## src/rtl/alarm_clock_pkg.sv

```systemverilog
// Shared types and constants for the multi-slot alarm controller.
package alarm_clock_pkg;

  typedef enum logic [1:0] {
    ST_IDLE    = 2'd0,
    ST_RINGING = 2'd1,
    ST_SNOOZED = 2'd2
  } alarm_state_t;

  typedef struct packed {
    logic [3:0] ms_hr;
    logic [3:0] ls_hr;
    logic [3:0] ms_min;
    logic [3:0] ls_min;
  } bcd_time_t;

  localparam bcd_time_t TIME_ZERO = '0;

  function automatic bcd_time_t pack_time(input logic [3:0] ms_hr, input logic [3:0] ls_hr,
                                          input logic [3:0] ms_min, input logic [3:0] ls_min);
    bcd_time_t t;
    t.ms_hr  = ms_hr;
    t.ls_hr  = ls_hr;
    t.ms_min = ms_min;
    t.ls_min = ls_min;
    return t;
  endfunction

endpackage

```

## src/rtl/alarm_match.sv

```systemverilog
// Combinational compare of every enabled alarm slot against the current time;
// the lowest-numbered matching slot is reported.
module alarm_match
  import alarm_clock_pkg::*;
#(
  parameter int NUM_ALARMS = 4,
  parameter int IDX_W      = 2
) (
  input  bcd_time_t [NUM_ALARMS-1:0] slots,
  input  logic      [NUM_ALARMS-1:0] enables,
  input  bcd_time_t                  cur_time,
  output logic                       match_any,
  output logic      [IDX_W-1:0]      match_idx
);

  // Scan from the top down so the lowest matching index is the last one written.
  always_comb begin
    match_any = 1'b0;
    match_idx = '0;
    for (int i = NUM_ALARMS - 1; i >= 0; i--) begin
      if (enables[i] && (slots[i] == cur_time)) begin
        match_any = 1'b1;
        match_idx = IDX_W'(i);
      end
    end
  end

endmodule

```

## src/rtl/multi_alarm_ctrl.sv

```systemverilog
// Multi-slot alarm controller: slot storage, time-change detection and ring/snooze FSM.
// Optional feature macro ALARM_SNOOZE_LIMIT_EN caps snoozes per ring event at MAX_SNOOZES.
module multi_alarm_ctrl #(
  parameter int NUM_ALARMS     = 4,
  parameter int RING_MINUTES   = 5,
  parameter int SNOOZE_MINUTES = 9,
  parameter int MAX_SNOOZES    = 3,
  localparam int IDX_W = (NUM_ALARMS > 1) ? $clog2(NUM_ALARMS) : 1
) (
  input  logic                  clock,
  input  logic                  reset,
  input  logic                  one_minute,
  input  logic [3:0]            current_time_ms_hr,
  input  logic [3:0]            current_time_ls_hr,
  input  logic [3:0]            current_time_ms_min,
  input  logic [3:0]            current_time_ls_min,
  input  logic [3:0]            new_alarm_ms_hr,
  input  logic [3:0]            new_alarm_ls_hr,
  input  logic [3:0]            new_alarm_ms_min,
  input  logic [3:0]            new_alarm_ls_min,
  input  logic                  load_new_alarm,
  input  logic                  alarm_disable,
  input  logic [IDX_W-1:0]      alarm_sel,
  input  logic                  snooze_button,
  input  logic                  stop_button,
  output logic [3:0]            alarm_time_ms_hr,
  output logic [3:0]            alarm_time_ls_hr,
  output logic [3:0]            alarm_time_ms_min,
  output logic [3:0]            alarm_time_ls_min,
  output logic [NUM_ALARMS-1:0] alarm_enabled,
  output logic                  alarm_sound,
  output logic [IDX_W-1:0]      active_alarm
);
  import alarm_clock_pkg::*;

  localparam int RC_W = (RING_MINUTES > 1) ? $clog2(RING_MINUTES) : 1;
  localparam int ST_W = $clog2(SNOOZE_MINUTES + 1);
  localparam logic [RC_W-1:0] RING_LAST   = RC_W'((RING_MINUTES > 0) ? RING_MINUTES - 1 : 0);
  localparam logic [ST_W-1:0] SNOOZE_LOAD = ST_W'(SNOOZE_MINUTES);

  bcd_time_t [NUM_ALARMS-1:0] slots;
  logic      [NUM_ALARMS-1:0] enables;
  bcd_time_t                  prev_time;
  bcd_time_t                  current_time;
  bcd_time_t                  new_alarm;
  bcd_time_t                  readback;
  alarm_state_t               state;
  logic [RC_W-1:0]            ring_cnt;
  logic [ST_W-1:0]            snooze_tmr;
  logic                       sel_valid;
  logic                       time_changed;
  logic                       match_any;
  logic [IDX_W-1:0]           match_idx;
  logic                       hit;
  logic                       end_event;
  logic                       snooze_ok;

  assign current_time = pack_time(current_time_ms_hr, current_time_ls_hr,
                                  current_time_ms_min, current_time_ls_min);
  assign new_alarm    = pack_time(new_alarm_ms_hr, new_alarm_ls_hr,
                                  new_alarm_ms_min, new_alarm_ls_min);
  assign sel_valid    = int'(alarm_sel) < NUM_ALARMS;

  // Load has priority over disable; an out-of-range selector touches nothing.
  always_ff @(posedge clock) begin
    if (reset) begin
      slots   <= '0;
      enables <= '0;
    end else if (sel_valid) begin
      if (load_new_alarm) begin
        slots[alarm_sel]   <= new_alarm;
        enables[alarm_sel] <= 1'b1;
      end else if (alarm_disable) begin
        enables[alarm_sel] <= 1'b0;
      end
    end
  end

  always_ff @(posedge clock) begin
    if (reset) prev_time <= TIME_ZERO;
    else       prev_time <= current_time;
  end

  assign readback          = sel_valid ? slots[alarm_sel] : TIME_ZERO;
  assign alarm_time_ms_hr  = readback.ms_hr;
  assign alarm_time_ls_hr  = readback.ls_hr;
  assign alarm_time_ms_min = readback.ms_min;
  assign alarm_time_ls_min = readback.ls_min;
  assign alarm_enabled     = enables;

  alarm_match #(
    .NUM_ALARMS(NUM_ALARMS),
    .IDX_W     (IDX_W)
  ) u_match (
    .slots    (slots),
    .enables  (enables),
    .cur_time (current_time),
    .match_any(match_any),
    .match_idx(match_idx)
  );

  // A matching slot only fires on the cycle the time actually moves.
  assign time_changed = current_time != prev_time;
  assign hit          = time_changed & match_any;
  assign end_event    = stop_button |
                        (alarm_disable & ~load_new_alarm & sel_valid & (alarm_sel == active_alarm));

`ifdef ALARM_SNOOZE_LIMIT_EN
  localparam int SC_W = (MAX_SNOOZES > 0) ? $clog2(MAX_SNOOZES + 1) : 1;
  logic [SC_W-1:0] snooze_cnt;
  assign snooze_ok = snooze_cnt != SC_W'(MAX_SNOOZES);

  always_ff @(posedge clock) begin
    if (reset) begin
      snooze_cnt <= '0;
    end else if ((state == ST_IDLE && !stop_button && hit) ||
                 (state == ST_SNOOZED && !end_event && hit)) begin
      snooze_cnt <= '0;
    end else if (state == ST_RINGING && !end_event && snooze_button && snooze_ok) begin
      snooze_cnt <= snooze_cnt + 1'b1;
    end
  end
`else
  assign snooze_ok = 1'b1;
`endif

  // Ring/snooze FSM; event priority is stop > hit > snooze > timeout.
  always_ff @(posedge clock) begin
    if (reset) begin
      state        <= ST_IDLE;
      alarm_sound  <= 1'b0;
      active_alarm <= '0;
      ring_cnt     <= '0;
      snooze_tmr   <= '0;
    end else begin
      case (state)
        ST_IDLE: begin
          if (!stop_button && hit) begin
            state        <= ST_RINGING;
            alarm_sound  <= 1'b1;
            active_alarm <= match_idx;
            ring_cnt     <= '0;
          end
        end
        ST_RINGING: begin
          if (end_event) begin
            state       <= ST_IDLE;
            alarm_sound <= 1'b0;
          end else if (snooze_button && snooze_ok) begin
            state       <= ST_SNOOZED;
            alarm_sound <= 1'b0;
            snooze_tmr  <= SNOOZE_LOAD;
          end else if (one_minute) begin
            if (RING_MINUTES > 0 && ring_cnt == RING_LAST) begin
              state       <= ST_IDLE;
              alarm_sound <= 1'b0;
            end else begin
              ring_cnt <= ring_cnt + 1'b1;
            end
          end
        end
        ST_SNOOZED: begin
          if (end_event) begin
            state       <= ST_IDLE;
            alarm_sound <= 1'b0;
          end else if (hit) begin
            state        <= ST_RINGING;
            alarm_sound  <= 1'b1;
            active_alarm <= match_idx;
            ring_cnt     <= '0;
          end else if (one_minute) begin
            if (snooze_tmr == ST_W'(1)) begin
              state       <= ST_RINGING;
              alarm_sound <= 1'b1;
              ring_cnt    <= '0;
            end else begin
              snooze_tmr <= snooze_tmr - 1'b1;
            end
          end
        end
        default: begin
          state       <= ST_IDLE;
          alarm_sound <= 1'b0;
        end
      endcase
    end
  end

endmodule

```

## config.mk

```make
export PLATFORM = ihp-sg13g2
export DESIGN_NAME = multi_alarm_ctrl
export DESIGN_NICKNAME = d
export VERILOG_FILES = /design/src/rtl/alarm_clock_pkg.sv /design/src/rtl/alarm_match.sv /design/src/rtl/multi_alarm_ctrl.sv
export SDC_FILE = /design/constraint.sdc
export NUM_CORES = 1
export LEC_CHECK = 0
export ABC_AREA = 1
export BUFFER_PORTS_ARGS = -buffer_cell sg13g2_buf_2
export CAP_MARGIN = 20
export CORE_ASPECT_RATIO = 0.9
export CORE_UTILIZATION = 36
export CTS_BUF_LIST = sg13g2_buf_4 sg13g2_buf_8
export DETAILED_ROUTE_END_ITERATION = 7
export GPL_TIMING_DRIVEN = 0
export HOLD_SLACK_MARGIN = 0.05
export MAX_ROUTING_LAYER = Metal4
export PLACE_DENSITY = 0.51
export SLEW_MARGIN = 0
export SYNTH_ARGS = -nofsm -noshare
export SYNTH_HDL_FRONTEND = slang
export SYNTH_HIERARCHICAL = 1
export SYNTH_SLANG_ARGS = --single-unit
```

## constraint.sdc

```tcl
create_clock -name clock -period 1.83 [get_ports clock]
set_input_delay 0.183 -clock clock [delete_from_list [all_inputs] [get_ports clock]]
set_output_delay 0.183 -clock clock [all_outputs]
set_load 0.05 [all_outputs]
```

* After elaboration in Yosys (flattened, before gate mapping)
Index checks and enable logic that the tools add are counted.
Word-level totals: bits in registers 96
Cells by class: equal/unequal tests 27, magnitude comparators 2, muxes and demuxes 58, bitwise gates (word level) 8, reductions and logical operators 16, add/sub/neg operators 2
Operator list (count):
- bitwise mux 64 bit | 1
- == test 16 bit | 4
- binary-select mux 16 bit (select 2 bit) | 1
- demux 16 bit (select 2 bit) | 1
- two-way mux 16 bit | 2
- two-way mux 2 bit | 16
- two-way mux 4 bit | 8
- two-way mux 3 bit | 9
- != test 2 bit, second input constant | 11
- != test 16 bit | 1
- != test 4 bit, second input constant | 4
- two-way mux 1 bit | 14
- case mux 3 bit (3 select lines) | 1
- AND reduction 9 bit | 1
- case mux 4 bit (2 select lines) | 1
- AND reduction 7 bit | 1
- logical AND 1 bit | 6
- != test 3 bit, second input constant | 2
- case mux 2 bit (3 select lines) | 1
- nonzero test 2 bit | 3
- AND reduction 5 bit | 1
- AND 4 bit | 1
- == test 4 x 1 -> 1 bit, second input constant | 1
- inverter 4 bit | 1
- 19 further kinds | 21

* Logic depth before layout (Yosys ltp)
Gate-level depths: netlist (run 1).
depth in word-level cells 10, depth in mapped cells 17, depth with buffers taken out 16

* Cells and area by module
Netlist (run 1), hierarchy kept.
Modules (own cells, without submodules):
- multi_alarm_ctrl | instances 1, area an instance 8198.0 sq um, cells each 504
- alarm_match | instances 1, area an instance 1895.7 sq um, cells each 222

* Least setup slack after synthesis (run 1)
No wires, ideal clock.
path type register -> register, start reg enables[2] (netlist: alarm_enabled[2]), end reg ring_cnt[0], buffers on the path 1, cell stages (with the launch flop) 14, library setup time 0.121 ns, arrival 1.316 ns, slack 0.393 ns, data required time 1.709 ns, cell sequence dfrbpq_1 -> nand2_1 -> nor2_2 -> nand2_1 -> nor2_1 -> nand3_1 -> nor2b_1 -> nand2_1 -> nand2_2 -> o21ai_1 -> nand3_1 -> buf_4 -> nor2b_1 -> nor2_1
On the way: word-level cells in the longest chain between the ends 8, elaborated cells on any way between the ends 13, classes of those cells 3 x eq/ne; 6 x mux; 1 x bitwise; 3 x reduce/logical
Ends and longest elaborated chain:
- start, declared | line multi_alarm_ctrl.sv:42 | logic [NUM_ALARMS-1:0] enables;
- start signal, assigned | line multi_alarm_ctrl.sv:68 | enables <= '0;
- start signal, assigned by index | line multi_alarm_ctrl.sv:72 | enables[alarm_sel] <= 1'b1;
- start signal, assigned by index | line multi_alarm_ctrl.sv:74 | enables[alarm_sel] <= 1'b0;
- logical AND 1 bit * | line alarm_match.sv:21 | if (enables[i] && (slots[i] == cur_time)) begin
- two-way mux 1 bit * (3 in a row) | line alarm_match.sv:21
- net match_any | line multi_alarm_ctrl.sv:52 | logic match_any;
- AND 1 bit * | line multi_alarm_ctrl.sv:104 | assign hit = time_changed & match_any;
- logical AND 1 bit / two-way mux 3 bit (equally long branches) | line multi_alarm_ctrl.sv:138, multi_alarm_ctrl.sv:166
- != test 2 bit (no source line) / two-way mux 3 bit (equally long branches)
- AND reduction 9 bit (no source line) / case mux 3 bit (3 select lines) (equally long branches)
- end signal, assigned | line multi_alarm_ctrl.sv:158 | ring_cnt <= ring_cnt + 1'b1;
- end, declared | line multi_alarm_ctrl.sv:48 | logic [RC_W-1:0] ring_cnt;
Mark *: on every way through the listed nets, which the timed path passes. The rest lies on a longest branch. The select of a mux whose other input is x is not followed. A chain may end at the register's enable or synchronous reset.

* Worst setup path in the final report (run 1)
start reg, netlist name slots[3], end reg ring_cnt[0]
On the way: word-level cells in the longest chain between the ends 7, elaborated cells on any way between the ends 12, classes of those cells 4 x eq/ne; 4 x mux; 1 x bitwise; 3 x reduce/logical
Ends and longest elaborated chain (line):
- == test 16 bit * | alarm_match.sv:21
- logical AND 1 bit * | alarm_match.sv:21
- two-way mux 1 bit * | alarm_match.sv:21
- net match_any | multi_alarm_ctrl.sv:52
- AND 1 bit * | multi_alarm_ctrl.sv:104
- logical AND 1 bit / two-way mux 3 bit (equally long branches) | multi_alarm_ctrl.sv:138, multi_alarm_ctrl.sv:166
- != test 2 bit (no source line) / two-way mux 3 bit (equally long branches)
- AND reduction 9 bit (no source line) / case mux 3 bit (3 select lines) (equally long branches)
Marked as above.

==> flow_summary.json, run 1 <==
{
  "dr.pass1.iters": 5,
  "start_util_pct": 37.0,
  "fill_cells": 1788,
  "critPathBufInv": 1,
  "synth.most_common_cell": "dfrbpq_1",
  "areaGrowthSynthToFinish_pct": 19.3,
  "end_kind": "register",
  "wl_per_cell_um": 30.0,
  "die_w_um": 212,
  "synth_top_area_share_pct": 46.1,
  "cts_tree": "done",
  "coreArea_mm2": 0.0273,
  "ys_types": 26,
  "fin_tns_setup_ps": 0,
  "synth-seq-cells": 95,
  "pin_count": 64,
  "wl_um": 28000,
  "status": "finished with violations",
  "max_slew.worst_pin.slew_ps": 314,
  "cp.arrival_ps": 1800,
  "antennaDiodeCount": 0,
  "finalHoldViolCount": 0,
  "drt-vias-per-instance": 5.81,
  "port_buffers": 62,
  "yosys.area.top_type": "dfrbpq_1",
  "drcViolationCount": 0,
  "critPathMaxStageDelay_ps": 240,
  "slowest_stage": "dfrbpq_1",
  "root_buffer": "buf_8",
  "max_freq_ghz": 0.592,
  "total_power_w": 0.00468,
  "violations": "max-fanout violations",
  "synthTopCellsByCount": "dfrbpq_1, o21ai_1, nand2_1",
  "die-area_mm2": 0.0410,
  "period_minus_slack_ps": 1690,
  "rows": 41,
  "syn_inst": 726,
  "clk_latency_ps": 240,
  "yosysSeqAreaShare_pct": 46.1,
  "grt_util_all_layers_pct": 12.9,
  "globalplace.congestion": 0.640,
  "final_core_util_pct": 44.1,
  "metal3RoutedLength_um": 13500,
  "critPathKind": "reg2reg",
  "grt_first_pass_wirelength_um": 40800,
  "leakagePower_nw": 982,
  "yosysWarnings": 4,
  "fp.dieH_um": 194,
  "dp_hpwl_um": 22700,
  "antenna_found_initial": 0,
  "metal4_length_um": 1360,
  "peakVddDrop_v": 0.00726,
  "rsz0062_at_grt": "no",
  "critPathRequiredTime_ps": 1940,
  "cp-start-kind": "register",
  "drtIter0Drc": 283,
  "hold_class": "in2reg",
  "wl_metal2_um": 13200,
  "max_slew_margin_pct": 87.5,
  "ant_nets": 0,
  "synth_area_leaders": "dfrbpq_1, o21ai_1, a21oi_1",
  "grt_remaining_overflow": 0,
  "fin_crit_sh_pct": 92.3,
  "drive_gt1_share_pct": 15.6,
  "clock_sinks": 95,
  "grt_pass1_vias": 5552,
  "h-tree-depth": 4,
  "critical-path-top-delay-family": "simple AND/OR/NAND/NOR gates",
  "clk_pin_slew_ps": 30,
  "final_nets": 977,
  "slew_viol_final": 0,
  "final.setup_skew_ps": 3.84,
  "syn-cell-area_mm2": 0.0101,
  "cp_max_fo": 6,
  "drv_fanout": 1,
  "cap_violations": 0,
  "setup_viol": 0,
  "grt_max_degree": 17,
  "synth.avg_cell_area_um2": 13.9,
  "synthFlopType": "dfrbpq_1",
  "critical_path.cell_chain": "nand2b_1 -> o21ai_1 -> a21oi_1 -> nor2b_1 -> nor2b_2 -> nor2_1 -> nand2_2 -> nand2_2 -> o21ai_1 -> nand3_1 -> buf_4 -> nor2b_1 -> nor2_1",
  "power_density_mw_per_mm2": 388,
  "clock_path_buffers": 2,
  "taps": 0,
  "routed-via-count": 5435,
  "numCtsBuffers": 17
}
## power by group
| group | switching, W | total (W) | internal (W) |
|---|---|---|---|
| registers | 0.0000582 | 0.00298 | 0.00292 |
| clock network | 0.000522 | 0.00120 | 0.000678 |
| logic | 0.000336 | 0.000499 | 0.000162 |
## registers in the layout (all words and copies together), names as in the netlist
signal / count
active_alarm: 2
slots: 64
state: 1
prev_time: 16
alarm_enabled: 4
ring_cnt: 3
snooze_tmr: 4
alarm_sound: 1
## routing by layer
| layer | global-route usage [%] | share of wire (%) |
|---|---|---|
| Metal2 | 21.4 | 47 |
| Metal3 | 16.1 | 48 |
| Metal4 | 0.122 | 4.9 |
| Metal5 | - | 0 |
## final cells by class
type | count | area, um2 | share of cell area [%]
sequential | 95 | 4670 | 38.7
multi-input combinational | 499 | 4600 | 38.2
timing repair buffer | 97 | 827 | 6.87
tie | 95 | 689 | 5.72
inverter | 102 | 619 | 5.14
clock buffer | 17 | 401 | 3.33
buffer | 29 | 234 | 1.94
clock inverter | 1 | 5.44 | 0.0452
## repair_timing
item,CTS,global route
hold buffers,1,0
gates resized for setup,0,13
endpoints found under the setup margin,0,5
setup buffers,0,6
hold endpoints to repair,1,0
## worst register-to-register path, stage by stage (launching register included)
cell	delay, ps
dfrbpq_1	240
nand2b_1	100
o21ai_1	60
a21oi_1	80
nor2b_1	170
nor2b_2	150
nor2_1	50
nand2_2	50
nand2_2	90
o21ai_1	200
nand3_1	130
buf_4	110
nor2b_1	70
nor2_1	60
## cells by family after synthesis
family / synth area share (%)
and+or+nand+nor: 19.6
DFF: 46.1
buffers and inverters: 8.45
other: 0.0719
xor gates and xnor gates: 5.03
AOI/OAI and AO/OA: 20.7
## path summary, 6_finish.rpt
kind / slack [ps] / end / cells after the start / startpoint
worst max register to register: 140 / ring_cnt[0]$_SDFFE_PP0P_ / 13 / slots[3]$_SDFFE_PP0P_
worst max-delay path: 140 / ring_cnt[0]$_SDFFE_PP0P_ / 13 / slots[3]$_SDFFE_PP0P_
worst min register to register: 310 / ring_cnt[1]$_SDFFE_PP0P_ / 2 / ring_cnt[1]$_SDFFE_PP0P_
worst min-delay path: 160 / slots[53]$_SDFFE_PP0P_ / 3 / new_alarm_ms_min[1]
## metrics by stage
step | std cells | setup slack (ps) | hold slack, ps | area (um2)
after floorplan | 820 | 393 | 262 | 10800
after detailed placement | 910 | -197 | 305 | 11500
after global routing | 935 | 10.4 | 134 | 12000
final | 935 | 142 | 156 | 12000
after global placement | 882 | -20.3 | 306 | 11300
after CTS | 929 | 22.2 | 136 | 12000
## cells in the final DEF, fill, tap and decap left out
cell type	netlist	final
nand2_1	92	90
nand3_1	20	20
xnor2_1	3	3
xor2_1	32	32
nand3b_1	1	1
nor2_1	61	60
nand4_1	2	2
dfrbpq_1	95	88
nor2b_2	3	4
nor4_1	1	1
nor3_1	6	5
inv_4	8	8
a22oi_1	43	43
nand2_2	11	13
nor2_2	10	11
o21ai_1	94	94
dlygate4sd3_1	0	1
nand2b_2	1	1
nor2b_1	24	23
nor3_2	0	1
buf_2	9	72
inv_1	83	84
nand2b_1	10	10
buf_4	1	1
a21oi_1	85	85
buf_8	0	17
inv_2	11	11
dfrbpq_2	0	7
tiehi	1	95
buf_1	19	52
No activity file was read; power rests on OpenSTA's default activity.
==> run 2, diff against run 1 <==
- ABC_AREA: 1 -> 0
- GPL_ROUTABILITY_DRIVEN: default -> 1
==> run 2 against run 1 <==
- the run still ends with max-fanout violations unresolved
- synthesized cell count shrank 21%
- clock power about the same
- final cell count down 18%
- global-route usage decreased by 1.0 points
- via count down 16%
- die area fell by 2.9%
- worst setup slack got worse by 16 ps
- first-iteration DRC count down 1.4%
- clock-buffer cell count unchanged
- clock skew about the same
- largest power group unchanged
- highest routed layer unchanged
==> flow_summary.json, run 2 <==
{
  "status": "finished with violations",
  "violations": "max-fanout violations",
  "critPathRequiredTime_ps": 1940,
  "synth.most_common_cell": "nand2_1",
  "rr_endpoint": "active_alarm[0]$_SDFFE_PP0P_",
  "peakVddDrop_v": 0.0196,
  "drtIter0Drc": 279,
  "synth-seq-cells": 95,
  "cp.arrival_ps": 1810,
  "power_density_mw_per_mm2": 393,
  "yosysWarnings": 4,
  "clock_sinks": 95,
  "clk_pin_slew_ps": 30,
  "coreArea_mm2": 0.0261,
  "max_freq_ghz": 0.587,
  "yosys.area.top_type": "dfrbpq_1",
  "pwr-share-seq_pct": 63.9,
  "place_area_mm2": 0.0111,
  "die_w_um": 208,
  "final_area_mm2": 0.0116,
  "cts_tree": "done",
  "fill_cells": 1607,
  "final.setup_skew_ps": 4.21,
  "wl_per_cell_um": 32.8,
  "fin_crit_sh_pct": 93.1,
  "grt_util_all_layers_pct": 11.9,
  "top_regs": "slots x64, prev_time x16",
  "critPathMaxStageDelay_ps": 210,
  "port_buffers": 59,
  "h-tree-depth": 4,
  "grt_pass1_vias": 4744,
  "grt_first_pass_wirelength_um": 36500,
  "finalHoldViolCount": 0,
  "slew_viol_final": 0,
  "swShare_pct": 18.2,
  "start_util_pct": 37.3,
  "synth_area_leaders": "dfrbpq_1, nand2_1, xnor2_1",
  "antennaDiodeCount": 0,
  "cp-endpoint": "active_alarm[0]$_SDFFE_PP0P_",
  "pwr-share-clk_pct": 26.5,
  "whs_ps": 141,
  "fp.dieH_um": 191,
  "final_common_cell": "nand2_1",
  "p_comb_share_pct": 9.6,
  "drv_fanout": 1,
  "syn-cell-area_mm2": 0.00975,
  "hold_class": "in2reg",
  "cap_violations": 0,
  "grt_remaining_overflow": 0,
  "synthFlopType": "dfrbpq_1",
  "final_cells": 769,
  "ant_nets": 0,
  "dr.pass1.iters": 4,
  "leakagePower_nw": 947,
  "routed-via-count": 4571,
  "root_buffer": "buf_8",
  "largest_register_ffs": 64,
  "p_int_w": 0.00373,
  "slowest_stage": "dfrbpq_1",
  "end_kind": "register",
  "regToRegSetupSlack_ps": 130,
  "max_slew.worst_pin.slew_ps": 392,
  "startpoint": "slots[26]$_SDFFE_PP0P_",
  "globalplace.congestion": 0.573,
  "setup_viol": 0,
  "synth_top_area_share_pct": 47.7,
  "synthTopCellsByCount": "nand2_1, dfrbpq_1, a21oi_1",
  "cp-start-kind": "register",
  "p_sw_w": 0.000832,
  "max_slew_margin_pct": 84.4,
  "drt-vias-per-instance": 5.94,
  "die-area_mm2": 0.0398,
  "dp_cells": 747,
  "dp_hpwl_um": 20000,
  "largest_register": "slots",
  "final_cell_mix": "nand2_1, tiehi, dfrbpq_1",
  "period_minus_slack_ps": 1700,
  "synth.avg_cell_area_um2": 17.0,
  "final_nets": 811,
  "critical-path-top-delay-family": "simple AND/OR/NAND/NOR gates",
  "wl_um": 25200,
  "critPathBufInv": 0,
  "yosysSeqAreaShare_pct": 47.7,
  "clk_latency_ps": 230,
  "grt_max_degree": 17,
  "cp.depth": 9,
  "cp_max_fo": 3,
  "rr_startpoint": "slots[26]$_SDFFE_PP0P_",
  "pin_count": 64,
  "ys_types": 33,
  "taps": 0,
  "critical_path.cell_chain": "xor2_1 -> nor4_2 -> nand4_1 -> nor4_2 -> or2_1 -> or2_2 -> nand4_1 -> mux2_1 -> nor2b_1",
  "r2r_cells": 9,
  "antenna_found_initial": 0,
  "critPathKind": "reg2reg",
  "drive_gt1_share_pct": 13.0,
  "numCtsBuffers": 17,
  "areaGrowthSynthToFinish_pct": 19.1,
  "cts_hold_buf": 0,
  "clock_path_buffers": 2,
  "rows": 40,
  "syn_inst": 572,
  "drcViolationCount": 0
}
[run 2: power by group through the flow]
stage | logic (W) | clock network, W | registers (W)
floorplan | 0.000253 | 0 | 0.00294
global placement | 0.000414 | 0 | 0.00295
detailed placement | 0.000432 | 0 | 0.00295
CTS | 0.000433 | 0.00124 | 0.00292
global route | 0.000477 | 0.00131 | 0.00292
finish | 0.000437 | 0.00121 | 0.00292
[run 2: per-layer routing]
layer	vias up	track usage, %	routed length, um
Metal4	0	0.143	1020
Metal2	2125	19.7	12300
Metal5	-	-	0
Metal1	2327	-	-
Metal3	119	15.0	12000
[run 2: cell families after synthesis]
family,after synthesis,synth area share (%)
buffers and inverters,41,3.22
other,1,0.0745
flip-flops,95,47.7
AO/OA/AOI/OAI,93,8.95
XOR/XNOR,82,12.2
AND/OR/NAND/NOR,242,21.2
multiplexers,18,6.63
[run 2: final cells by class]
| cell class | count | area [um2] | share of cell area [%] |
|---|---|---|---|
| multi-input cells | 435 | 4820 | 41.5 |
| plain buffers | 34 | 276 | 2.37 |
| clock buffers | 17 | 401 | 3.45 |
| repair buffers | 85 | 729 | 6.28 |
| clock inverters | 1 | 5.44 | 0.0469 |
| tie cells | 95 | 689 | 5.94 |
| inverters | 7 | 38.1 | 0.328 |
| flip-flops and latches | 95 | 4660 | 40.1 |
[run 2: worst min-delay path by stage]
stage	depth (start not counted)	endpoint	slack, ps	startpoint
after floorplan	1	prev_time[0]$_SDFF_PP0_	270	current_time_ls_min[0]
after global placement	2	snooze_tmr[1]$_SDFFE_PP0P_	310	snooze_tmr[1]$_SDFFE_PP0P_
after detailed placement	2	slots[58]$_SDFFE_PP0P_	310	slots[58]$_SDFFE_PP0P_
after CTS	3	slots[6]$_SDFFE_PP0P_	110	new_alarm_ms_min[2]
after global routing	3	slots[40]$_SDFFE_PP0P_	100	new_alarm_ls_hr[0]
final	3	slots[8]$_SDFFE_PP0P_	140	new_alarm_ls_hr[0]
[run 2: timing repair]
item / in CTS / in global routing
resized for setup: 1 / 7
setup endpoints to repair: 13 / 16
setup buffers: 1 / 3
hold endpoints to repair: 0 / 0
pin swaps: 2 / 11
[run 2: stage by stage]
| stage | TNS, ps | total power, W | util [%] | setup slack [ps] |
|---|---|---|---|---|
| after floorplan | 0 | 0.00319 | - | 370 |
| after global placement | -750 | 0.00336 | 42.0 | -175 |
| after detailed placement | -1840 | 0.00338 | 42.6 | -158 |
| after CTS | 0 | 0.00459 | 44.2 | 16.6 |
| after global routing | -2.02 | 0.00471 | 44.4 | -2.02 |
| final | 0 | 0.00457 | 44.4 | 126 |
[run 2: worst min-delay path, cell delays in order]
cell and delay, ps:
buf_2 70, nand2_1 40, a21oi_1 50
==> run 3, diff against run 2 <==
- CORE_MARGIN: default -> 22
==> run 3 against run 2 <==
- the flow still finishes with violations (max-fanout violations)
- sequential power about the same
- clock power about the same
- worst setup slack got worse by 29 ps
- register-to-register slack got worse by 30 ps
- flip-flop and latch count unchanged
- clock-buffer cell count unchanged
- die area increased by 9.2%
- first-iteration DRC count decreased by 18%
- cell area decreased by 0.20%
- core utilization decreased by 1.3 points
- critical path type unchanged
- largest power group unchanged
- highest routed layer unchanged
==> flow_summary.json, run 3 (same netlist as run 2, synthesis figures left out) <==
{
  "status": "finished with violations",
  "violations": "max-fanout violations",
  "wl_um": 25500,
  "clk_latency_ps": 230,
  "pin_count": 64,
  "largest_register_ffs": 64,
  "drv_fanout": 1,
  "leakagePower_nw": 995,
  "dp_cells": 747,
  "cp_max_fo": 4,
  "largest_register": "slots",
  "slew_viol_final": 0,
  "taps": 0,
  "end_kind": "register",
  "root_buffer": "buf_8",
  "grt_first_pass_wirelength_um": 37100,
  "globalplace.congestion": 0.635,
  "drtIter0Drc": 228,
  "die_w_um": 217,
  "dp_hpwl_um": 20200,
  "critPathRequiredTime_ps": 1940,
  "critPathKind": "reg2reg",
  "rows": 41,
  "antenna_found_initial": 0,
  "clk_pin_slew_ps": 30,
  "max_slew_margin_pct": 84.0,
  "rsz0062_at_grt": "no",
  "wl_per_cell_um": 33.2,
  "final_common_cell": "nand2_1",
  "place_ws_ps": -222,
  "final_core_util_pct": 43.2,
  "cp-start-kind": "register",
  "final_cells": 770,
  "grt_util_all_layers_pct": 11.2,
  "max_slew.worst_pin.slew_ps": 402,
  "clock_sinks": 95,
  "ant_nets": 0,
  "cts_hold_buf": 0,
  "top_regs": "slots x64, prev_time x16",
  "whs_ps": 143,
  "period_minus_slack_ps": 1730,
  "port_buffers": 59,
  "areaGrowthSynthToFinish_pct": 18.9,
  "antennaDiodeCount": 0,
  "regToRegSetupSlack_ps": 100,
  "max_freq_ghz": 0.577,
  "peakVddDrop_v": 0.00561,
  "dr.pass1.iters": 4,
  "final_nets": 812,
  "grt_pass1_vias": 4779,
  "r2r_cells": 10,
  "fin_crit_sh_pct": 94.7,
  "final_cell_mix": "nand2_1, tiehi, dfrbpq_1",
  "clock_path_buffers": 2,
  "final.setup_skew_ps": 4.36,
  "fp.dieH_um": 200,
  "power_density_mw_per_mm2": 393,
  "drive_gt1_share_pct": 12.7,
  "h-tree-depth": 4,
  "finalHoldViolCount": 0,
  "routed-via-count": 4575,
  "start_util_pct": 36.3,
  "grt_max_degree": 17,
  "numCtsBuffers": 17,
  "hold_path_depth": 3,
  "drcViolationCount": 0,
  "setup_viol": 0,
  "coreArea_mm2": 0.0269,
  "cts_tree": "done",
  "grt_remaining_overflow": 0,
  "cp.arrival_ps": 1840,
  "cap_violations": 0,
  "setup_slack_ps": 96.3,
  "die-area_mm2": 0.0435,
  "drt-vias-per-instance": 5.94,
  "hold_class": "in2reg"
}
[run 3: cell types whose count changed in the layout (fill, tap and decap cells not counted)]
cell    before  now
buf_2       69   70
nor4_1       5    8
nor4_2       8    5
[run 3: through the flow]
stage / TNS [ps] / total power, W / cell area [um2]
floorplan: 0 / 0.00319 / 10400
global placement: -849 / 0.00336 / 11000
detailed placement: -2150 / 0.00338 / 11100
CTS: 0 / 0.00460 / 11600
global route: 0 / 0.00471 / 11600
finish: 0 / 0.00456 / 11600
[run 3: critical path: stages (launching register included)]
cell,delay (ps)
dfrbpq_2,200
xnor2_1,190
nand4_1,260
nor4_2,160
and3_1,150
or2_1,110
or2_2,120
nand4_1,90
buf_2,120
mux2_1,130
nor2b_1,90
[run 3: worst paths after layout]
kind / startpoint / endpoint
setup / recovery: slots[45]$_SDFFE_PP0P_ / active_alarm[1]$_SDFFE_PP0P_
setup reg to reg: slots[45]$_SDFFE_PP0P_ / active_alarm[1]$_SDFFE_PP0P_
hold / removal: new_alarm_ms_hr[0] / slots[60]$_SDFFE_PP0P_
hold reg to reg: slots[45]$_SDFFE_PP0P_ / slots[45]$_SDFFE_PP0P_
[run 3: report_power, final]
group,switching (W),internal [W]
Clock,0.000522,0.000678
Combinational,0.000263,0.000170
Sequential,0.0000359,0.00289
[run 3: area by class of cell]
type,instances,area [um2]
Fill cell,1653,15300
Multi-Input combinational cell,435,4780
Sequential cell,95,4660
Timing Repair Buffer,86,738
Tie cell,95,689
Clock buffer,17,401
Buffer,34,276
Inverter,7,38.1
Clock inverter,1,5.44
[run 3: layer usage]
metal	routed length, um	track usage (%)	vias up
Metal1	-	-	2330
Metal2	12300	18.7	2152
Metal3	12400	13.9	93
Metal4	845	0.177	0
Metal5	0	-	-
[run 3: what timing repair did]
action,4_1_cts,5_1_grt
cloned,0,0
gates resized for setup,2,3
setup buffers,2,3
endpoints found under the setup margin,13,13
pin swaps,3,7
